===== src/rtl/tmp_readout_pkg.sv =====
// Shared types, default sizes and saturation limits for the temperature-sensor
// readout block.
package tmp_readout_pkg;

  localparam int N_SAMPLES_DEF = 64;
  localparam int SETTLE_DEF    = 4;
  localparam int CNT_W_DEF     = 8;
  localparam int ONES_W_DEF    = 7;

  typedef enum logic [1:0] {
    ST_IDLE   = 2'd0,
    ST_SETTLE = 2'd1,
    ST_ACCUM  = 2'd2,
    ST_HOLD   = 2'd3
  } state_t;

  // Largest and smallest values of a w-bit two's-complement charge count
  function automatic int charge_max(input int w);
    return (32'sd1 <<< (w - 1)) - 32'sd1;
  endfunction

  function automatic int charge_min(input int w);
    return -(32'sd1 <<< (w - 1));
  endfunction

endpackage


===== src/rtl/tmp_readout_if.sv =====
// Sequencer/host bundle of the readout: loop inputs in, conversion result and
// status out, result delivered under a valid/ready handshake.
interface tmp_readout_if
  import tmp_readout_pkg::*;
#(
  parameter int CNT_W  = CNT_W_DEF,
  parameter int ONES_W = ONES_W_DEF
);

  logic                     conv_active;
  logic                     sample;
  logic                     cmp;
  logic                     src_n;
  logic                     snk;
  logic                     res_ready;
  logic signed [CNT_W-1:0]  charge;
  logic        [ONES_W-1:0] ones;
  logic                     sat;
  logic                     res_valid;
  logic                     abort;
  logic                     busy;

  modport master (
    output conv_active, sample, cmp, src_n, snk, res_ready,
    input  charge, ones, sat, res_valid, abort, busy
  );

  modport slave (
    input  conv_active, sample, cmp, src_n, snk, res_ready,
    output charge, ones, sat, res_valid, abort, busy
  );

endinterface


===== src/rtl/tmp_toggle_det.sv =====
// Level-change detector for a charge-packet line: flags a packet whenever the
// line differs from its value one cycle earlier.
module tmp_toggle_det (
  input  logic i_clk,
  input  logic i_reset,
  input  logic i_line,
  output logic o_event
);

  logic r_hist;

  // History follows the line every cycle so stale changes never surface later
  always_ff @(posedge i_clk) begin
    if (i_reset) begin
      r_hist <= 1'b0;
    end else begin
      r_hist <= i_line;
    end
  end

  assign o_event = i_line ^ r_hist;

endmodule


===== src/rtl/tmp_readout.sv =====
// Readout of the charge-balancing loop: counts net packets and comparator ones
// over a conversion window and hands one result to the host.
module tmp_readout
  import tmp_readout_pkg::*;
#(
  parameter int N_SAMPLES = N_SAMPLES_DEF,
  parameter int SETTLE    = SETTLE_DEF,
  parameter int CNT_W     = CNT_W_DEF,
  parameter int ONES_W    = ONES_W_DEF
) (
  input logic          i_clk,
  input logic          i_reset,
  tmp_readout_if.slave bus
);

  localparam int MAXC = (N_SAMPLES > SETTLE) ? N_SAMPLES : SETTLE;
  localparam int SC_W = $clog2(MAXC + 1);
  localparam logic [SC_W-1:0]         N_LAST = SC_W'(N_SAMPLES);
  localparam logic [SC_W-1:0]         S_LAST = SC_W'(SETTLE);
  localparam logic signed [CNT_W-1:0] C_MAX  = CNT_W'(charge_max(CNT_W));
  localparam logic signed [CNT_W-1:0] C_MIN  = CNT_W'(charge_min(CNT_W));

  state_t                  r_state,   w_state_nxt;
  logic [SC_W-1:0]         r_cnt,     w_cnt_nxt;
  logic signed [CNT_W-1:0] r_wcharge, w_wcharge_nxt;
  logic [ONES_W-1:0]       r_wones,   w_wones_nxt;
  logic                    r_wsat,    w_wsat_nxt;
  logic signed [CNT_W-1:0] r_charge,  w_charge_nxt;
  logic [ONES_W-1:0]       r_ones,    w_ones_nxt;
  logic                    r_sat,     w_sat_nxt;
  logic                    r_res_valid, w_res_valid_nxt;
  logic                    r_abort,   w_abort_nxt;
  logic                    r_busy,    w_busy_nxt;

  logic                    w_src_ev;
  logic                    w_snk_ev;
  logic [SC_W-1:0]         w_cnt_inc;
  logic signed [CNT_W-1:0] w_acc_charge;
  logic                    w_acc_sat;
  logic [ONES_W-1:0]       w_acc_ones;

  tmp_toggle_det u_src_det (
    .i_clk   (i_clk),
    .i_reset (i_reset),
    .i_line  (bus.src_n),
    .o_event (w_src_ev)
  );

  tmp_toggle_det u_snk_det (
    .i_clk   (i_clk),
    .i_reset (i_reset),
    .i_line  (bus.snk),
    .o_event (w_snk_ev)
  );

  // Working-value update for one ACCUM cycle, then FSM next state and outputs
  always_comb begin
    w_cnt_inc    = r_cnt + SC_W'(1);
    w_acc_charge = r_wcharge;
    w_acc_sat    = r_wsat;
    if (w_src_ev && !w_snk_ev) begin
      if (r_wcharge == C_MAX) begin
        w_acc_sat = 1'b1;
      end else begin
        w_acc_charge = r_wcharge + CNT_W'(1);
      end
    end else if (w_snk_ev && !w_src_ev) begin
      if (r_wcharge == C_MIN) begin
        w_acc_sat = 1'b1;
      end else begin
        w_acc_charge = r_wcharge - CNT_W'(1);
      end
    end else begin
      w_acc_charge = r_wcharge;
    end
    if (bus.sample) begin
      w_acc_ones = r_wones + {{(ONES_W-1){1'b0}}, bus.cmp};
    end else begin
      w_acc_ones = r_wones;
    end

    w_state_nxt     = r_state;
    w_cnt_nxt       = r_cnt;
    w_wcharge_nxt   = r_wcharge;
    w_wones_nxt     = r_wones;
    w_wsat_nxt      = r_wsat;
    w_charge_nxt    = r_charge;
    w_ones_nxt      = r_ones;
    w_sat_nxt       = r_sat;
    w_res_valid_nxt = r_res_valid;
    w_abort_nxt     = 1'b0;

    case (r_state)
      ST_IDLE: begin
        if (bus.conv_active) begin
          w_cnt_nxt = SC_W'(0);
          if (S_LAST == SC_W'(0)) begin
            w_state_nxt   = ST_ACCUM;
            w_wcharge_nxt = CNT_W'(0);
            w_wones_nxt   = ONES_W'(0);
            w_wsat_nxt    = 1'b0;
          end else begin
            w_state_nxt = ST_SETTLE;
          end
        end else begin
          w_state_nxt = ST_IDLE;
        end
      end
      ST_SETTLE: begin
        if (!bus.conv_active) begin
          w_state_nxt = ST_IDLE;
          w_abort_nxt = 1'b1;
        end else if (bus.sample) begin
          if (w_cnt_inc == S_LAST) begin
            w_state_nxt   = ST_ACCUM;
            w_cnt_nxt     = SC_W'(0);
            w_wcharge_nxt = CNT_W'(0);
            w_wones_nxt   = ONES_W'(0);
            w_wsat_nxt    = 1'b0;
          end else begin
            w_cnt_nxt = w_cnt_inc;
          end
        end else begin
          w_state_nxt = ST_SETTLE;
        end
      end
      ST_ACCUM: begin
        if (!bus.conv_active) begin
          w_state_nxt = ST_IDLE;
          w_abort_nxt = 1'b1;
        end else begin
          w_wcharge_nxt = w_acc_charge;
          w_wones_nxt   = w_acc_ones;
          w_wsat_nxt    = w_acc_sat;
          // Final strobe publishes values that already include its own cmp/events
          if (bus.sample && (w_cnt_inc == N_LAST)) begin
            w_state_nxt     = ST_HOLD;
            w_cnt_nxt       = SC_W'(0);
            w_charge_nxt    = w_acc_charge;
            w_ones_nxt      = w_acc_ones;
            w_sat_nxt       = w_acc_sat;
            w_res_valid_nxt = 1'b1;
          end else if (bus.sample) begin
            w_cnt_nxt = w_cnt_inc;
          end else begin
            w_cnt_nxt = r_cnt;
          end
        end
      end
      ST_HOLD: begin
        if (bus.res_ready) begin
          w_state_nxt     = ST_IDLE;
          w_res_valid_nxt = 1'b0;
        end else begin
          w_state_nxt = ST_HOLD;
        end
      end
      default: begin
        w_state_nxt = ST_IDLE;
      end
    endcase

    w_busy_nxt = (w_state_nxt == ST_SETTLE) || (w_state_nxt == ST_ACCUM);
  end

  // State, working accumulators and registered outputs
  always_ff @(posedge i_clk) begin
    if (i_reset) begin
      r_state     <= ST_IDLE;
      r_cnt       <= SC_W'(0);
      r_wcharge   <= CNT_W'(0);
      r_wones     <= ONES_W'(0);
      r_wsat      <= 1'b0;
      r_charge    <= CNT_W'(0);
      r_ones      <= ONES_W'(0);
      r_sat       <= 1'b0;
      r_res_valid <= 1'b0;
      r_abort     <= 1'b0;
      r_busy      <= 1'b0;
    end else begin
      r_state     <= w_state_nxt;
      r_cnt       <= w_cnt_nxt;
      r_wcharge   <= w_wcharge_nxt;
      r_wones     <= w_wones_nxt;
      r_wsat      <= w_wsat_nxt;
      r_charge    <= w_charge_nxt;
      r_ones      <= w_ones_nxt;
      r_sat       <= w_sat_nxt;
      r_res_valid <= w_res_valid_nxt;
      r_abort     <= w_abort_nxt;
      r_busy      <= w_busy_nxt;
    end
  end

  assign bus.charge    = r_charge;
  assign bus.ones      = r_ones;
  assign bus.sat       = r_sat;
  assign bus.res_valid = r_res_valid;
  assign bus.abort     = r_abort;
  assign bus.busy      = r_busy;

endmodule


===== src/flat_wrapper.sv =====
// flat-port wrapper written by rule: the top's interface ports become plain ports
module tmp_readout_flat import tmp_readout_pkg::*;
#(
  parameter int N_SAMPLES = N_SAMPLES_DEF,
  parameter int SETTLE    = SETTLE_DEF,
  parameter int CNT_W     = CNT_W_DEF,
  parameter int ONES_W    = ONES_W_DEF
)
  (i_clk, i_reset, bus_conv_active, bus_sample, bus_cmp, bus_src_n, bus_snk, bus_res_ready, bus_charge, bus_ones, bus_sat, bus_res_valid, bus_abort, bus_busy);
  tmp_readout_if #(.CNT_W(CNT_W), .ONES_W(ONES_W)) bus_i ();
  input logic i_clk;
  input logic i_reset;
  input wire logic [$bits(bus_i.conv_active)-1:0] bus_conv_active;
  input wire logic [$bits(bus_i.sample)-1:0] bus_sample;
  input wire logic [$bits(bus_i.cmp)-1:0] bus_cmp;
  input wire logic [$bits(bus_i.src_n)-1:0] bus_src_n;
  input wire logic [$bits(bus_i.snk)-1:0] bus_snk;
  input wire logic [$bits(bus_i.res_ready)-1:0] bus_res_ready;
  output wire logic [$bits(bus_i.charge)-1:0] bus_charge;
  output wire logic [$bits(bus_i.ones)-1:0] bus_ones;
  output wire logic [$bits(bus_i.sat)-1:0] bus_sat;
  output wire logic [$bits(bus_i.res_valid)-1:0] bus_res_valid;
  output wire logic [$bits(bus_i.abort)-1:0] bus_abort;
  output wire logic [$bits(bus_i.busy)-1:0] bus_busy;
  assign bus_i.conv_active = bus_conv_active;
  assign bus_i.sample = bus_sample;
  assign bus_i.cmp = bus_cmp;
  assign bus_i.src_n = bus_src_n;
  assign bus_i.snk = bus_snk;
  assign bus_i.res_ready = bus_res_ready;
  assign bus_charge = bus_i.charge;
  assign bus_ones = bus_i.ones;
  assign bus_sat = bus_i.sat;
  assign bus_res_valid = bus_i.res_valid;
  assign bus_abort = bus_i.abort;
  assign bus_busy = bus_i.busy;
  tmp_readout #(.N_SAMPLES(N_SAMPLES), .SETTLE(SETTLE), .CNT_W(CNT_W), .ONES_W(ONES_W)) u_core (.i_clk(i_clk), .i_reset(i_reset), .bus(bus_i));
endmodule

===== config.mk =====
export PLATFORM = ihp-sg13g2
export DESIGN_NAME = tmp_readout_flat
export DESIGN_NICKNAME = d
export VERILOG_FILES = /design/src/rtl/tmp_readout_pkg.sv /design/src/rtl/tmp_readout_if.sv /design/src/rtl/tmp_toggle_det.sv /design/src/rtl/tmp_readout.sv /design/src/flat_wrapper.sv
export SDC_FILE = /design/constraint.sdc
export NUM_CORES = 1
export LEC_CHECK = 0
export BUFFER_PORTS_ARGS = -buffer_cell sg13g2_buf_4
export CORE_ASPECT_RATIO = 1.25
export CORE_MARGIN = 25
export CORE_UTILIZATION = 35
export DETAILED_ROUTE_END_ITERATION = 16
export SLEW_MARGIN = 30
export SYNTH_ARGS = -nofsm -noshare
export SYNTH_HDL_FRONTEND = slang
export SYNTH_SLANG_ARGS = --single-unit

===== constraint.sdc =====
create_clock -name i_clk -period 1.6 [get_ports i_clk]
set_clock_uncertainty 0.2 [all_clocks]
set_input_delay 0.08 -clock i_clk [delete_from_list [all_inputs] [get_ports i_clk]]
set_output_delay 0.08 -clock i_clk [all_outputs]
set_load 0.005 [all_outputs]

===== ihp-sg13g2_excerpts/config.mk =====
# From ihp-sg13g2/config.mk (excerpt)
# A value set with ?= is a default, which the design's own settings replace.
export DONT_USE_CELLS += \
sg13g2_lgcp_1 \
sg13g2_sighold \
sg13g2_slgcp_1 \
sg13g2_dfrbp_2
export MIN_ROUTING_LAYER    ?= Metal2
export MAX_ROUTING_LAYER    ?= Metal5

===== ihp-sg13g2_excerpts/tech.lef =====
# From ihp-sg13g2/lef/sg13g2_tech.lef (excerpt)
LAYER Metal1
  TYPE ROUTING ;
  DIRECTION HORIZONTAL ;
  PITCH 0.42 ;
  WIDTH 0.16 ;
END Metal1
LAYER Metal2
  TYPE ROUTING ;
  DIRECTION VERTICAL ;
  PITCH 0.48 ;
  WIDTH 0.20 ;
END Metal2
LAYER Metal3
  TYPE ROUTING ;
  DIRECTION HORIZONTAL ;
  PITCH 0.42 ;
  WIDTH 0.20 ;
END Metal3
LAYER Metal4
  TYPE ROUTING ;
  DIRECTION VERTICAL ;
  PITCH 0.48 ;
  WIDTH 0.20 ;
END Metal4
LAYER Metal5
  TYPE ROUTING ;
  DIRECTION HORIZONTAL ;
  PITCH 0.42 ;
  WIDTH 0.20 ;
END Metal5
# From ihp-sg13g2/lef/sg13g2_stdcell.lef (excerpt)
SITE CoreSite
  CLASS CORE ;
  SIZE 0.48 BY 3.78 ;
END CoreSite

===== ihp-sg13g2_excerpts/setRC.tcl =====
# From ihp-sg13g2/setRC.tcl (excerpt)
# Resistance in kohm and capacitance in pF, per um of wire. Final timing uses extracted values instead.
set_layer_rc -layer Metal2 -resistance 2.53519E-03 -capacitance 1.69121E-04
set_layer_rc -layer Metal3 -resistance 1.54329E-03 -capacitance 1.82832E-04
set_layer_rc -layer Metal4 -resistance 6.31424E-04 -capacitance 1.66454E-04
set_layer_rc -layer Metal5 -resistance 6.84051E-04 -capacitance 8.57431E-05
set_wire_rc -signal -resistance 2.07259E-03 -capacitance 1.73072E-04
set_wire_rc -clock -resistance 2.48603E-03 -capacitance 1.44812E-04

===== ihp-sg13g2_excerpts/cells.lib =====
/* An excerpt, not the whole library; the values are those that the flow read. It holds, for a
   selection of cell families, the type with the most total area after synthesis (run 1). It also
   covers part of the worst setup path after synthesis (run 1). Delay tables are given for some arcs
   of that path. Other cells, attributes and tables are omitted. */
/* ihp-sg13g2/lib/sg13g2_stdcell_typ_1p20V_25C.lib */
library (sg13g2_stdcell_typ_1p20V_25C) {
  delay_model : table_lookup;
  capacitive_load_unit (1,pf);
  leakage_power_unit : "1pW";
  time_unit : "1ns";
  voltage_unit : "1V";
  input_threshold_pct_fall : 50;
  input_threshold_pct_rise : 50;
  nom_temperature : 25;
  nom_voltage : 1.2;
  output_threshold_pct_fall : 50;
  output_threshold_pct_rise : 50;
  slew_lower_threshold_pct_fall : 20;
  slew_lower_threshold_pct_rise : 20;
  slew_upper_threshold_pct_fall : 80;
  slew_upper_threshold_pct_rise : 80;
  operating_conditions (sg13g2_stdcell_typ_1p20V_25C) {
    process : 1;
    temperature : 25;
    voltage : 1.2;
  }
  lu_table_template (TIMING_DELAY_7x7ds1) {
    variable_1 : input_net_transition;
    variable_2 : total_output_net_capacitance;
  }
  cell (sg13g2_a21oi_1) {
    area : 9.072;
    cell_leakage_power : 114.477;
    pin (Y) {
      direction : "output";
      function : "!((A1*A2)+B1)";
    }
    pin (A1) {
      direction : "input";
      capacitance : 0.00301392;
    }
    pin (A2) {
      direction : "input";
      capacitance : 0.00304949;
    }
    pin (B1) {
      direction : "input";
      capacitance : 0.00287829;
    }
  }
  cell (sg13g2_and2_1) {
    area : 9.072;
    pin (X) {
      direction : "output";
      function : "(A*B)";
      timing () {
        related_pin : "B";
        timing_sense : positive_unate;
        timing_type : combinational;
        cell_fall (TIMING_DELAY_7x7ds1) {
          index_1 ("0.0186, 0.0966, 0.174, 0.3294, 0.6408, 1.263, 2.5074");
          index_2 ("0.001, 0.0234, 0.039, 0.0648, 0.108, 0.18, 0.3");
          values ( \
            "0.0614448, 0.117965, 0.153018, 0.210706, 0.306659, 0.466508, 0.732921", \
            "0.0973659, 0.155017, 0.190214, 0.247848, 0.344, 0.503835, 0.770086", \
            "0.120862, 0.179861, 0.215178, 0.272913, 0.36892, 0.528953, 0.795142", \
            "0.154212, 0.216689, 0.252002, 0.309939, 0.406068, 0.566132, 0.832455", \
            "0.199945, 0.269128, 0.304506, 0.362277, 0.458214, 0.618285, 0.88465", \
            "0.256306, 0.336777, 0.373573, 0.431159, 0.526749, 0.68673, 0.952606", \
            "0.325908, 0.424188, 0.463893, 0.524454, 0.62005, 0.77953, 1.04597" \
          );
        }
      }
    }
    pin (A) {
      direction : "input";
      capacitance : 0.00254256;
    }
    pin (B) {
      direction : "input";
      capacitance : 0.00253612;
    }
  }
  cell (sg13g2_dfrbpq_1) {
    area : 48.9888;
    cell_leakage_power : 510.516;
    pin (Q) {
      direction : "output";
      function : "IQ";
    }
    pin (CLK) {
      direction : "input";
      capacitance : 0.00276968;
    }
    pin (D) {
      direction : "input";
      capacitance : 0.00141962;
    }
    pin (RESET_B) {
      direction : "input";
      capacitance : 0.00508666;
    }
    ff (IQ,IQN) {
      clear : "RESET_B'";
      clocked_on : "CLK";
      next_state : "D";
    }
  }
  cell (sg13g2_o21ai_1) {
    area : 9.072;
    cell_leakage_power : 126.64;
    pin (Y) {
      direction : "output";
      function : "!((A1+A2)*B1)";
      timing () {
        related_pin : "A1";
        timing_sense : negative_unate;
        timing_type : combinational;
        cell_rise (TIMING_DELAY_7x7ds1) {
          index_1 ("0.0186, 0.0966, 0.174, 0.3294, 0.6408, 1.263, 2.5074");
          index_2 ("0.001, 0.0234, 0.039, 0.0648, 0.108, 0.18, 0.3");
          values ( \
            "0.0668415, 0.223627, 0.330984, 0.508018, 0.804765, 1.29807, 2.12143", \
            "0.0953483, 0.256032, 0.363672, 0.540956, 0.837477, 1.33134, 2.15476", \
            "0.113884, 0.283765, 0.391799, 0.569293, 0.86581, 1.36012, 2.18272", \
            "0.14018, 0.334521, 0.447091, 0.626565, 0.923634, 1.41808, 2.24234", \
            "0.177062, 0.419033, 0.545726, 0.737104, 1.04045, 1.5361, 2.35958", \
            "0.230108, 0.545586, 0.69841, 0.92049, 1.25197, 1.76604, 2.59242", \
            "0.311662, 0.729801, 0.929623, 1.20332, 1.59581, 2.17108, 3.04503" \
          );
        }
      }
    }
    pin (A1) {
      direction : "input";
      capacitance : 0.00337155;
    }
    pin (A2) {
      direction : "input";
      capacitance : 0.0033406;
    }
    pin (B1) {
      direction : "input";
      capacitance : 0.00320963;
    }
  }
}

# == Yosys cells after proc, flatten, opt, wreduce, memory -nomap -nowiden ==
# Cells that the tools add are included.
# totals
wordCells,98
register_bits,46
out_inout_bits,19
input_bits,8
# classes
mux,45
add_sub_neg,4
n_reduce_logical,16
n_bitwise,3
n_eq_ne,17
# ops
cell,count
2-to-1 mux 7 bit,12
2-to-1 mux 8 bit,8
one-hot mux 7 bit (3 select lines),1
equality test 8 bit (second input constant),2
one-hot mux 8 bit (2 select lines),1
one-hot mux 7 bit (2 select lines),1
2-to-1 mux 1 bit,13
2-to-1 mux 2 bit,6
inequality test 2 bit (second input constant),5
adder 8 x 2 -> 8 bit (second input constant),1
one-hot mux 2 bit (4 select lines),1
subtractor 8 x 2 -> 8 bit (second input constant),1
adder 7 x 1 -> 7 bit,1
adder 7 x 1 -> 7 bit (second input constant),1
equality test 7 x 3 -> 1 bit (second input constant),1
equality test 7 bit (second input constant),1
equality test 2 bit (second input constant),3
AND reduction 6 bit,1
AND reduction 5 bit,1
equality test 2 x 1 -> 1 bit (second input constant),2
inequality test 2 x 1 -> 1 bit (second input constant),2
one-hot mux 1 bit (2 select lines),2
AND reduction 4 bit,1
nonzero test 2 bit,2
other kinds (10),15

# == Logic depth before layout (Yosys ltp) ==
# Gate-level depths: netlist (run 1).
# depth
depth_word,8
mapped_depth,8
mapped_depth_nobuf,5

# == Cells and area by module ==
# From an unflattened synthesis (run 1), not the netlist that was laid out.
# hier_totals
hier_cells,333
area_unflattened_um2,4982.2
# by_module_without_submodules
mod,instances,seq_area_each_um2,cells_each,area_each_um2
tmp_readout,1,2155.5,325,4822.5
tmp_toggle_det,2,49.0,4,79.8

# == Least setup slack after synthesis (run 1) ==
# OpenSTA, ideal clock, no wires.
# synth_timing
path_kind,register to register
start,reg u_core.r_cnt[2]
end,reg u_core.r_wones[5]
setup_ns,0.126
stages_incl_launch_ff,8
slack_ns,0.289
arrival_ns,0.985
n_path_buf,2
path_cell_list,dfrbpq_1 -> or4_1 -> or4_1 -> and2_1 -> buf_4 -> buf_8 -> o21ai_1 -> a21oi_1
# synth_between
elab_chain_cells,4
# synth_rtl
element,line,text
start: declaration,tmp_readout.sv:24,"logic [SC_W-1:0] r_cnt, w_cnt_nxt;"
start signal: assignment,tmp_readout.sv:182,r_cnt <= w_cnt_nxt;
adder 7 x 1 -> 7 bit,tmp_readout.sv:58,w_cnt_inc = r_cnt + SC_W'(1);
equality test 7 x 3 -> 1 bit,tmp_readout.sv:114,if (w_cnt_inc == S_LAST) begin
inequality test 2 x 1 -> 1 bit (no line),--,
AND reduction 5 bit (no line),--,
end signal: assignment,tmp_readout.sv:184,r_wones <= w_wones_nxt;
end: declaration,tmp_readout.sv:26,"logic [ONES_W-1:0] r_wones, w_wones_nxt;"
# Every way passes these cells.
# A chain may end at the register's enable or synchronous reset.

# == Final worst setup path (run 1) ==
# layout_timing
start,in bus_src_n
end,reg u_core.r_wcharge[1]
# layout_between
elab_chain_cells,7
# layout_rtl
element,line,text
start: declaration,flat_wrapper.sv:16,input wire logic [$bits(bus_i.src_n)-1:0] bus_src_n;
XOR 1 bit (*),tmp_toggle_det.sv:21,assign o_event = i_line ^ r_hist;
zero test 1 bit,tmp_readout.sv:67,end else if (w_snk_ev && !w_src_ev) begin
logical AND 1 bit,tmp_readout.sv:67,
2-to-1 mux 8 bit,tmp_readout.sv:67,
2-to-1 mux 8 bit (*),tmp_readout.sv:61,if (w_src_ev && !w_snk_ev) begin
2-to-1 mux 8 bit (*),tmp_readout.sv:128,if (!bus.conv_active) begin
one-hot mux 8 bit (2 select lines) (*),tmp_readout.sv:93,case (r_state)
end signal: assignment,tmp_readout.sv:183,r_wcharge <= w_wcharge_nxt;
end: declaration,tmp_readout.sv:25,"logic signed [CNT_W-1:0] r_wcharge, w_wcharge_nxt;"
# Every way passes the cells marked *; elsewhere a longest branch is shown, timed or not. The select of a mux whose other input is x is not followed.

# == Use of the excerpt's cells after synthesis (run 1) ==
# synth_cell_usage
cell,count,area_um2
dfrbpq_1,46,2253.5
a21oi_1,34,308.4
o21ai_1,29,263.1
and2_1,14,127.0
types not in the excerpt (28),191,2010.1
all cells,314,4962.2

# == Slew, load and delay along the worst setup path after synthesis (run 1) ==
# OpenSTA, ideal clock, no wires.
# synth_path_start
path_kind,register to register
launch_clk_at_ns,0.0000
# synth_arcs
cell,arc,edges,input_transition_ns,output_load_pF,cell_delay_ns
dfrbpq_1,CLK -> Q,rise -> fall,0.0000,0.0112,0.1702
or4_1,A -> X,fall -> fall,0.0436,0.0055,0.2122
or4_1,B -> X,fall -> fall,0.0500,0.0053,0.2089
and2_1,B -> X,fall -> fall,0.0496,0.0036,0.0822
buf_4,A -> X,fall -> fall,0.0235,0.0307,0.0854
buf_8,A -> X,fall -> fall,0.0381,0.0298,0.0825
o21ai_1,A1 -> Y,fall -> rise,0.0273,0.0030,0.0840
a21oi_1,A1 -> Y,rise -> fall,0.0674,0.0014,0.0597
# synth_path_end
arrival_ns,0.9850
required_ns,1.2740
slack_ns,0.2890

==> results.ini, run 1 <==
[run_status]
outcome=finished clean

[clocking]
clkTransAtPathRegs_ns=0.05
clk_latency_ns=0.24
root_buffer=buf_4
htree_levels=3
clockBufferDepth=2
cts.sinks=46
cts_buffers=9
tritoncts=built

[setup_path]
end_kind=flip-flop
cp-start-kind=input pin
cp_max_fo=8
crit_type=input pin to flip-flop
arrival_ns=1.43
path_cells=dlygate4sd3_1 > buf_4 > xnor2_1 > nor2_2 > buf_1 > mux2_1 > o21ai_1 > a221oi_1
critical-path-max-stage-delay_ns=0.36
required_ns=1.50
critPathTopFamily=buffers and inverters
slowest_stage=dlygate4sd3_1
critPathBufInv=3

[finish]
fillCellCount=839
finalNetCount=429
drive_gt1_share_pct=11.4
n_antenna_cell=0
area_growth_pct=20.4
final_cells=421
fin_util_pct=44.0

[min_path]
hp-class=flip-flop to flip-flop

[pwr]
power_frac_comb_pct=6.6
ir_worst_vdd_uv=4940
swShare_pct=15.9
p_clk_share_pct=21.6
seqPwrFrac_pct=71.8
net-switching-power_mw=0.345
p_int_mw=1.83
power.total_mw=2.17
power.leakage_nw=499
power_density_nw_per_um2=364

[grt]
antenna_found_initial=0
grt_pass1_wl_mm=15.1
grt_max_degree=9
globalRouteTotalUtil_pct=4.62
first_global_vias=2464
overflow=0

[synthesis]
yosysWarnings=1
synth_cells=314
postSynthAreaPerCell_um2=15.8
ys_ff_latch=46
syn_area_um2=4960
synth.yosys.seq_area_share_pct=45.4
ys_types=32

[placed_design]
placed_cells=396
gp_congestion=0.477
dp_hpwl_mm=7.24
numPortBuffers=26

[floorplanning]
n_tap_cell=0
core_area_um2=13600
die-area_um2=28700
num_rows=34
fp.dieH_um=183
die_w_um=157
start_util_pct=36.6
ios=27

[drt]
drc_errors=0
drtPass1Iterations=4
routed-wl-metal3_mm=3.57
vias_per_cell=5.86
drtAntennaViolNets=0
wire_per_inst_um=22.1
drtIter0Drc=133
metal4_length_um=327
wl_metal2_mm=5.43
wirelength_mm=9.33
vias=2469

[timing]
worstMarginPinSlew_ns=0.261
final_max_slew_viol_count=0
period_share_pct=95.8
period_minus_slack_ns=1.53
fin_tns_setup_ns=0
drv_fanout=0
hold_violations=0
max_freq_ghz=0.653
setup_violations=0
hold_ws_ns=0.0946
rsz0062_at_grt=false
relSlewSlack_pct=89.6

[job]
maxCapViolCount=0

==> power groups by stage <==
stage               Combinational, mW  Sequential [mW]  Clock [mW]
floorplan                      0.0868             1.58           0
global placement                0.121             1.58           0
detailed placement              0.122             1.58           0
CTS                             0.136             1.56       0.489
global route                    0.159             1.56       0.531
finish                          0.143             1.56       0.468
==> cell usage after synthesis <==
master | n | share of area, %
dfrbpq_1 | 46 | 45
a21oi_1 | 34 | 6.2
nand2_1 | 31 | 4.5
o21ai_1 | 29 | 5.3
nand3_1 | 17 | 3.1
and2_1 | 14 | 2.6
inv_1 | 13 | 1.4
nor2_1 | 10 | 1.5
nor3_1 | 10 | 1.8
nand4_1 | 9 | 2.0
xnor2_1 | 9 | 2.6
a221oi_1 | 8 | 2.3
nor2b_1 | 8 | 1.5
a22oi_1 | 6 | 1.3
buf_2 | 6 | 1.1
buf_8 | 6 | 2.9
nor4_1 | 6 | 1.3
or3_1 | 6 | 1.5
buf_1 | 5 | 0.73
buf_4 | 5 | 1.5
nand2b_1 | 5 | 0.91
nand3b_1 | 5 | 1.3
xor2_1 | 5 | 1.5
and3_1 | 3 | 0.77
and4_1 | 3 | 0.88
or2_1 | 3 | 0.55
or4_1 | 3 | 0.88
a21o_1 | 2 | 0.51
mux2_1 | 2 | 0.73
nor2_2 | 2 | 0.44
nor4_2 | 2 | 0.88
tiehi | 1 | 0.15
==> cells in the final DEF (no fill, tap or decap), types with 3 or more instances in the layout <==
master          n
nor3_1         10
a221oi_1        8
nand3_1        17
nand3b_1        5
buf_1          29
and4_1          3
nand4_1         9
a22oi_1         6
buf_4          38
nor2b_1         8
or2_1           3
tiehi          46
dlygate4sd3_1   9
buf_2           5
inv_1          15
a21oi_1        34
nor4_1          6
nand2b_1        5
and3_1          3
nor2_1         10
xor2_1          5
o21ai_1        29
nand2_1        31
or4_1           3
dfrbpq_1       46
xnor2_1         9
or3_1           6
and2_1         14
==> through the flow <==
step                worst slack [ns]  cell area (um2)
finish                        0.0679             5970
detailed placement            0.0691             5630
global placement              0.0935             5630
global route                 0.00157             5970
floorplan                      0.289             5290
CTS                           0.0496             5920
==> what timing repair did <==
action	CTS	global route
hold endpoints to repair	23	0
hold buffers	9	0
setup buffers	0	5
gates resized for setup	0	2
endpoints found under the setup margin	0	12
==> flip-flops by register name, indices dropped and copies added (netlist names) <==
name and count:
u_core.u_src_det.r_hist 1, u_core.bus.res_valid 1, u_core.r_wsat 1, u_core.r_state 2
u_core.r_cnt 7, u_core.r_wones 7, u_core.bus.busy 1, u_core.r_wcharge 8
u_core.bus.abort 1, u_core.bus.charge 8, u_core.bus.ones 7, u_core.u_snk_det.r_hist 1
u_core.bus.sat 1
==> layout make-up <==
type	count	area, um2	share of cell area [%]
multi-input cells	232	2330	38.9
flip-flops and latches	46	2250	37.7
repair buffers	73	847	14.2
tie cells	46	334	5.59
clock buffers	9	131	2.19
inverters	13	70.8	1.18
clock inverters	2	10.9	0.182
==> worst paths after layout <==
| path | slack (ns) | end | startpoint | cells past startpoint |
|---|---|---|---|---|
| hold / removal | 0.09 | u_core.bus.charge[3] | u_core.bus.charge[3] | 2 |
| setup / recovery | 0.07 | u_core.r_wcharge[1] | bus_src_n | 8 |
| setup reg to reg | 0.12 | u_core.r_wcharge[1] | u_core.u_snk_det.r_hist | 6 |
| hold reg to reg | 0.09 | u_core.bus.charge[3] | u_core.bus.charge[3] | 2 |
==> worst min-delay path, cell delays in order, from the launching register on <==
cell and delay (ns):
dfrbpq_1 0.19, nand3_1 0.04, o21ai_1 0.04
==> kinds of logic (layout without fill, tap and decap cells) <==
logic type / count (synthesis) / after routing / synth area share [%]
AOI/OAI and AO/OA: 79 / 79 / 15.7
muxes: 2 / 2 / 0.731
DFF: 46 / 46 / 45.4
xor gates and xnor gates: 14 / 14 / 4.10
buffers and inverters: 35 / 97 / 7.57
and+or+nand+nor: 137 / 137 / 26.4
other: 1 / 46 / 0.146
==> per-layer routing <==
layer | share of wire (%) | track usage [%] | up-vias
Metal3 | 38 | 6.28 | 65
Metal4 | 3.5 | 0 | 0
Metal5 | 0 | 0 | -
Metal2 | 58 | 12.9 | 1081
Metal1 | - | - | 1323
(Power assumes the default switching activity.)
==> run 2: changes to the inputs <==
--- a/config.mk
+++ b/config.mk
@@ -6,7 +6,7 @@
 export NUM_CORES = 1
 export LEC_CHECK = 0
 export BUFFER_PORTS_ARGS = -buffer_cell sg13g2_buf_4
-export CORE_ASPECT_RATIO = 1.25
+export CORE_ASPECT_RATIO = 1.75
 export CORE_MARGIN = 25
 export CORE_UTILIZATION = 35
 export DETAILED_ROUTE_END_ITERATION = 16
==> run 2 against run 1 <==
Fmax up 1.6%. Combinational power down 9.8%. Flip-flop and latch count unchanged. Largest cell class unchanged. Setup slack better by 0.025 ns. Worst hold slack worse by 0.085 ns. Sequential power about the same. Register-to-register slack about the same. Critical path depth unchanged. First-iteration DRC count up 20%. Core utilization down 0.93 points.
==> results.ini, run 2 (synthesized netlist as in run 1, its figures left out) <==
[setup_path]
cp.depth=8  ; unchanged
critical-path-max-stage-delay_ns=0.35  ; about the same
r2r_cells=5  ; -1
slowest_stage=dlygate4sd3_1
required_ns=1.45  ; -0.05 ns
cp-start-kind=input pin
cp_max_fo=7  ; -1
end_kind=flip-flop
critPathTopFamily=buffers and inverters
arrival_ns=1.36  ; -0.07 ns
crit_type=input pin to flip-flop
path_cells=dlygate4sd3_1 > buf_4 > nand2_1 > or4_1 > and2_1 > buf_2 > o21ai_1 > a21oi_1
critPathBufInv=3  ; unchanged

[floorplanning]
num_rows=41  ; +21%
die-area_um2=29100  ; +1.4%
fp.dieH_um=208  ; +13%
ios=27  ; unchanged
die_w_um=140  ; -11%
core_area_um2=13800  ; +2.0%
n_tap_cell=0  ; unchanged
start_util_pct=35.9  ; -0.70 points

[timing]
final_max_slew_viol_count=0  ; unchanged
rsz0062_at_grt=false
setup_violations=0  ; unchanged
drv_fanout=0  ; unchanged
relSlewSlack_pct=88.4  ; -1.1 points
max_freq_ghz=0.663  ; +1.6%
hold_violations=0  ; unchanged
worstMarginPinSlew_ns=0.290  ; +0.0288 ns
fin_tns_setup_ns=0  ; unchanged
period_share_pct=94.2  ; -1.5 points
period_minus_slack_ns=1.51  ; -0.0247 ns
hold_ws_ns=0.00970  ; -0.0849 ns

[drt]
drtAntennaViolNets=0  ; unchanged
vias_per_cell=5.90  ; +0.67%
drc_errors=0  ; unchanged
wire_per_inst_um=22.8  ; +3.1%
wirelength_mm=9.50  ; +1.9%
drtIter0Drc=160  ; +20%
drtPass1Iterations=4  ; unchanged
vias=2456  ; -0.53%

[finish]
fin_util_pct=43.1  ; -0.93 points
finalNetCount=424  ; -1.2%
area_growth_pct=20.1
n_antenna_cell=0  ; unchanged
layout_common_cells=dfrbpq_1 (46), tiehi (46), a21oi_1 (34)
final_cells=416  ; -1.2%
drive_gt1_share_pct=10.8  ; -0.58 points

[clocking]
tritoncts=built
htree_levels=3  ; unchanged
root_buffer=buf_8
cts_buffers=9  ; unchanged
clk_latency_ns=0.17  ; -0.07 ns
clockBufferDepth=2  ; unchanged
clkTransAtPathRegs_ns=0.03  ; -0.02 ns
cts.sinks=46  ; unchanged

[grt]
grt_pass1_wl_mm=14.9  ; -1.5%
antenna_found_initial=0  ; unchanged
overflow=0  ; unchanged
grt_max_degree=9  ; unchanged
globalRouteTotalUtil_pct=4.67  ; +0.047 points
first_global_vias=2374  ; -3.7%

[placed_design]
placed_cells=398  ; +0.51%
dp_hpwl_mm=7.62  ; +5.2%
gp_congestion=0.477  ; +0.10%
numPortBuffers=26  ; unchanged

[pwr]
ir_worst_vdd_uv=2360  ; -52%
power.total_mw=2.41  ; +11%
power.leakage_nw=513  ; +2.8%
power_density_nw_per_um2=405  ; +11%

[run_status]
outcome=finished clean

[job]
maxCapViolCount=0  ; unchanged

[min_path]
hp-class=input pin to flip-flop
hold_depth=4  ; +2

==> run 2: cell count changes in the layout (fill, tap and decap cells not counted) <==
cell           before  now
buf_4              38   27
buf_8               1    9
dlygate4sd3_1       9    6
buf_1              29   30
==> run 2: final timing paths <==
path | start | to | slack (ns)
hold reg to reg | u_core.r_wsat | u_core.r_wsat | 0.09
setup reg to reg | u_core.u_snk_det.r_hist | u_core.bus.charge[3] | 0.13
hold / removal | bus_conv_active | u_core.r_cnt[6] | 0.01
setup / recovery | bus_sample | u_core.r_wones[3] | 0.09
==> run 2: routing by layer <==
| layer | track usage, % | wire length, um | vias to the layer above |
|---|---|---|---|
| Metal1 | - | - | 1309 |
| Metal2 | 13.8 | 5390 | 1053 |
| Metal3 | 5.61 | 3320 | 94 |
| Metal4 | 0.323 | 794 | 0 |
| Metal5 | 0 | 0 | - |
==> run 2: worst min-delay path, stage by stage <==
cell	delay [ns]
buf_4	0.07
nand3b_1	0.05
or4_1	0.08
a21oi_1	0.06
==> run 2: area by class of cell <==
class / count / area, um2
Clock buffer: 9 / 212
Clock inverter: 2 / 10.9
Fill cell: 888 / 7880
Inverter: 13 / 70.8
Multi-Input combinational cell: 232 / 2330
Sequential cell: 46 / 2250
Tie cell: 46 / 334
Timing Repair Buffer: 68 / 753
==> run 2: metrics by stage <==
step	cell area (um2)	setup WS (ns)
2_1_floorplan	5290	0.289
3_3_place_gp	5620	0.0976
3_5_place_dp	5620	0.100
4_1_cts	5950	0.0854
5_1_grt	5960	0.0127
6_report	5960	0.0926
==> run 2: where the power goes <==
part           internal, mW  switching, mW  total, mW
Combinational        0.0507         0.0778      0.129
Clock                 0.417          0.298      0.716
Sequential             1.56        0.00368       1.57
Total                  2.03          0.380       2.41
==> run 2: repair_timing <==
action                                  in CTS  in global routing
hold buffers                                 6                  0
resized for setup                            0                  0
endpoints found under the setup margin       0                  1
hold endpoints to repair                     9                  0
setup buffers                                0                  1
==> run 3: changes to the inputs <==
--- a/config.mk
+++ b/config.mk
@@ -8,8 +8,9 @@
 export BUFFER_PORTS_ARGS = -buffer_cell sg13g2_buf_4
 export CORE_ASPECT_RATIO = 1.75
 export CORE_MARGIN = 25
-export CORE_UTILIZATION = 35
+export CORE_UTILIZATION = 59
 export DETAILED_ROUTE_END_ITERATION = 16
+export PLACE_DENSITY = 0.81
 export SLEW_MARGIN = 30
 export SYNTH_ARGS = -nofsm -noshare
 export SYNTH_HDL_FRONTEND = slang
==> run 3 against run 2 <==
The run now ends with negative setup slack unresolved. Combinational power grew 12%. Non-clock buffer count up 17. Total power is 10% lower. First-iteration DRC count increased by 34%. Flip-flop and latch count did not move. Clock power decreased by 37%. Via count up 7.9%. Sequential power about the same. Sequential share of layout area shrank 0.40 points. Register-to-register slack got worse by 0.07 ns.
==> results.ini, run 3 (synthesized netlist as in run 1, its figures left out) <==
[placed_design]
dp_hpwl_mm=7.46  ; -2.1%
numPortBuffers=26  ; unchanged
dpl_worst_slack_ns=0.0802  ; -0.0203 ns
gp_congestion=0.493  ; +3.3%
placed_cells=395  ; -0.75%

[grt]
overflow=0  ; unchanged
first_global_vias=2411  ; +1.6%
globalRouteTotalUtil_pct=6.71  ; +2.0 points
grt_pass1_wl_mm=15.2  ; +2.3%
grt_max_degree=9  ; unchanged
antenna_found_initial=0  ; unchanged

[drt]
drtPass1Iterations=4  ; unchanged
drtAntennaViolNets=0  ; unchanged
drtIter0Drc=214  ; +34%
wirelength_mm=9.82  ; +3.3%
drc_errors=0  ; unchanged
vias=2651  ; +7.9%
vias_per_cell=6.12  ; +3.7%
wire_per_inst_um=22.7  ; -0.71%

[min_path]
hp-class=flip-flop to flip-flop
hp-start=u_core.bus.charge[3]

[pwr]
net-switching-power_mw=0.333  ; -12%
seqPwrFrac_pct=72.3  ; +7.3 points
power_density_nw_per_um2=359  ; -11%
power.total_mw=2.16  ; -10%
power_frac_comb_pct=6.7  ; +1.4 points
p_clk_share_pct=21.0  ; -8.7 points
power.leakage_nw=154  ; -70%
ir_worst_vdd_uv=5620  ; +140%
swShare_pct=15.4  ; -0.33 points
p_int_mw=1.83  ; -10%

[finish]
final_cells=433  ; +4.1%
drive_gt1_share_pct=10.4  ; -0.42 points
n_antenna_cell=0  ; unchanged
finalNetCount=441  ; +4.0%
layout_common_cells=buf_1 (46), dfrbpq_1 (46), tiehi (46)
area_growth_pct=21.4

[timing]
drv_fanout=0  ; unchanged
hold_violations=0  ; unchanged
period_minus_slack_ns=1.61  ; +0.101 ns
period_share_pct=101  ; +6.3 points
setup_violations=2  ; +2
fin_ws_ns=-0.00828  ; -0.101 ns
final_max_slew_viol_count=0  ; unchanged
relSlewSlack_pct=90.0  ; +1.6 points
worstMarginPinSlew_ns=0.251  ; -0.0390 ns
hold_ws_ns=0.0990  ; +0.0893 ns
fin_tns_setup_ns=-0.0112  ; -0.0112 ns
max_freq_ghz=0.622  ; -6.3%

[floorplanning]
num_rows=31  ; -24%
core_area_um2=8040  ; -42%
start_util_pct=61.7  ; +26 points
die-area_um2=20400  ; -30%
die_w_um=119  ; -15%
ios=27  ; unchanged
n_tap_cell=0  ; unchanged
fp.dieH_um=171  ; -17%

[setup_path]
reg2reg_from=u_core.r_state[0]
startpoint=bus_src_n
slowest_stage=dlygate4sd3_1
end_kind=flip-flop
critical-path-max-stage-delay_ns=0.35  ; about the same
cp_max_fo=8  ; +1
cp-start-kind=input pin
required_ns=1.50  ; +0.05 ns
path_cells=dlygate4sd3_1 > buf_4 > xnor2_1 > buf_1 > and3_1 > nand2b_1 > a221oi_1 > o21ai_1
crit_type=input pin to flip-flop
arrival_ns=1.51  ; +0.15 ns

[clocking]
tritoncts=built
clockBufferDepth=2  ; unchanged
cts_buffers=9  ; unchanged
root_buffer=buf_4
htree_levels=3  ; unchanged
clkTransAtPathRegs_ns=0.04  ; about the same
cts.sinks=46  ; unchanged
clk_latency_ns=0.23  ; +0.06 ns

[run_status]
outcome=finished, violations left
violations=negative setup slack

[job]
maxCapViolCount=0  ; unchanged

-- run 3: layer usage --
metal / vias up / track usage (%) / wire, um
Metal5: - / 0 / 14
Metal4: 2 / 0.489 / 1090
Metal3: 139 / 7.72 / 3300
Metal2: 1164 / 20.3 / 5410
Metal1: 1346 / - / -
-- run 3: worst paths after layout --
| kind | to | slack, ns | depth (start not counted) |
|---|---|---|---|
| worst min-delay path | u_core.bus.charge[3] | 0.1 | 2 |
| worst min register to register | u_core.bus.charge[3] | 0.1 | 2 |
| worst max-delay path | u_core.r_wcharge[5] | -0.008 | 8 |
| worst max register to register | u_core.r_wcharge[1] | 0.06 | 10 |
-- run 3: through the flow --
stage	utilization, %	cell area [um2]
finish	74.9	6020
floorplan	-	5290
detailed placement	69.6	5600
CTS	73.0	5870
global route	74.9	6020
global placement	69.6	5600
-- run 3: power groups by stage --
stage | Combinational (mW) | Clock (mW) | Sequential, mW
after floorplan | 0.0868 | 0 | 1.58
after global placement | 0.116 | 0 | 1.58
after detailed placement | 0.118 | 0 | 1.58
after CTS | 0.131 | 0.470 | 1.56
after global routing | 0.160 | 0.509 | 1.56
final | 0.145 | 0.454 | 1.56
-- run 3: timing repair --
| item | 4_1_cts | 5_1_grt |
|---|---|---|
| hold buffers | 8 | 0 |
| gates resized for setup | 0 | 1 |
| endpoints found under the hold margin | 28 | 0 |
| setup endpoints to repair | 0 | 21 |
| setup buffers | 0 | 20 |
-- run 3: final cells by class --
class	count	area, um2
timing repair buffer	85	887
fill	375	2020
tie	46	334
clock inverter	2	10.9
sequential	46	2250
clock buffer	9	131
inverter	13	70.8
multi-input combinational	232	2340
-- run 3: critical path, delay by kind of cell --
family	cells	cell delay, ns
AND/OR/NAND/NOR	2	0.27
AO/OA/AOI/OAI	2	0.32
XOR/XNOR	1	0.17
buffers and inverters	3	0.65
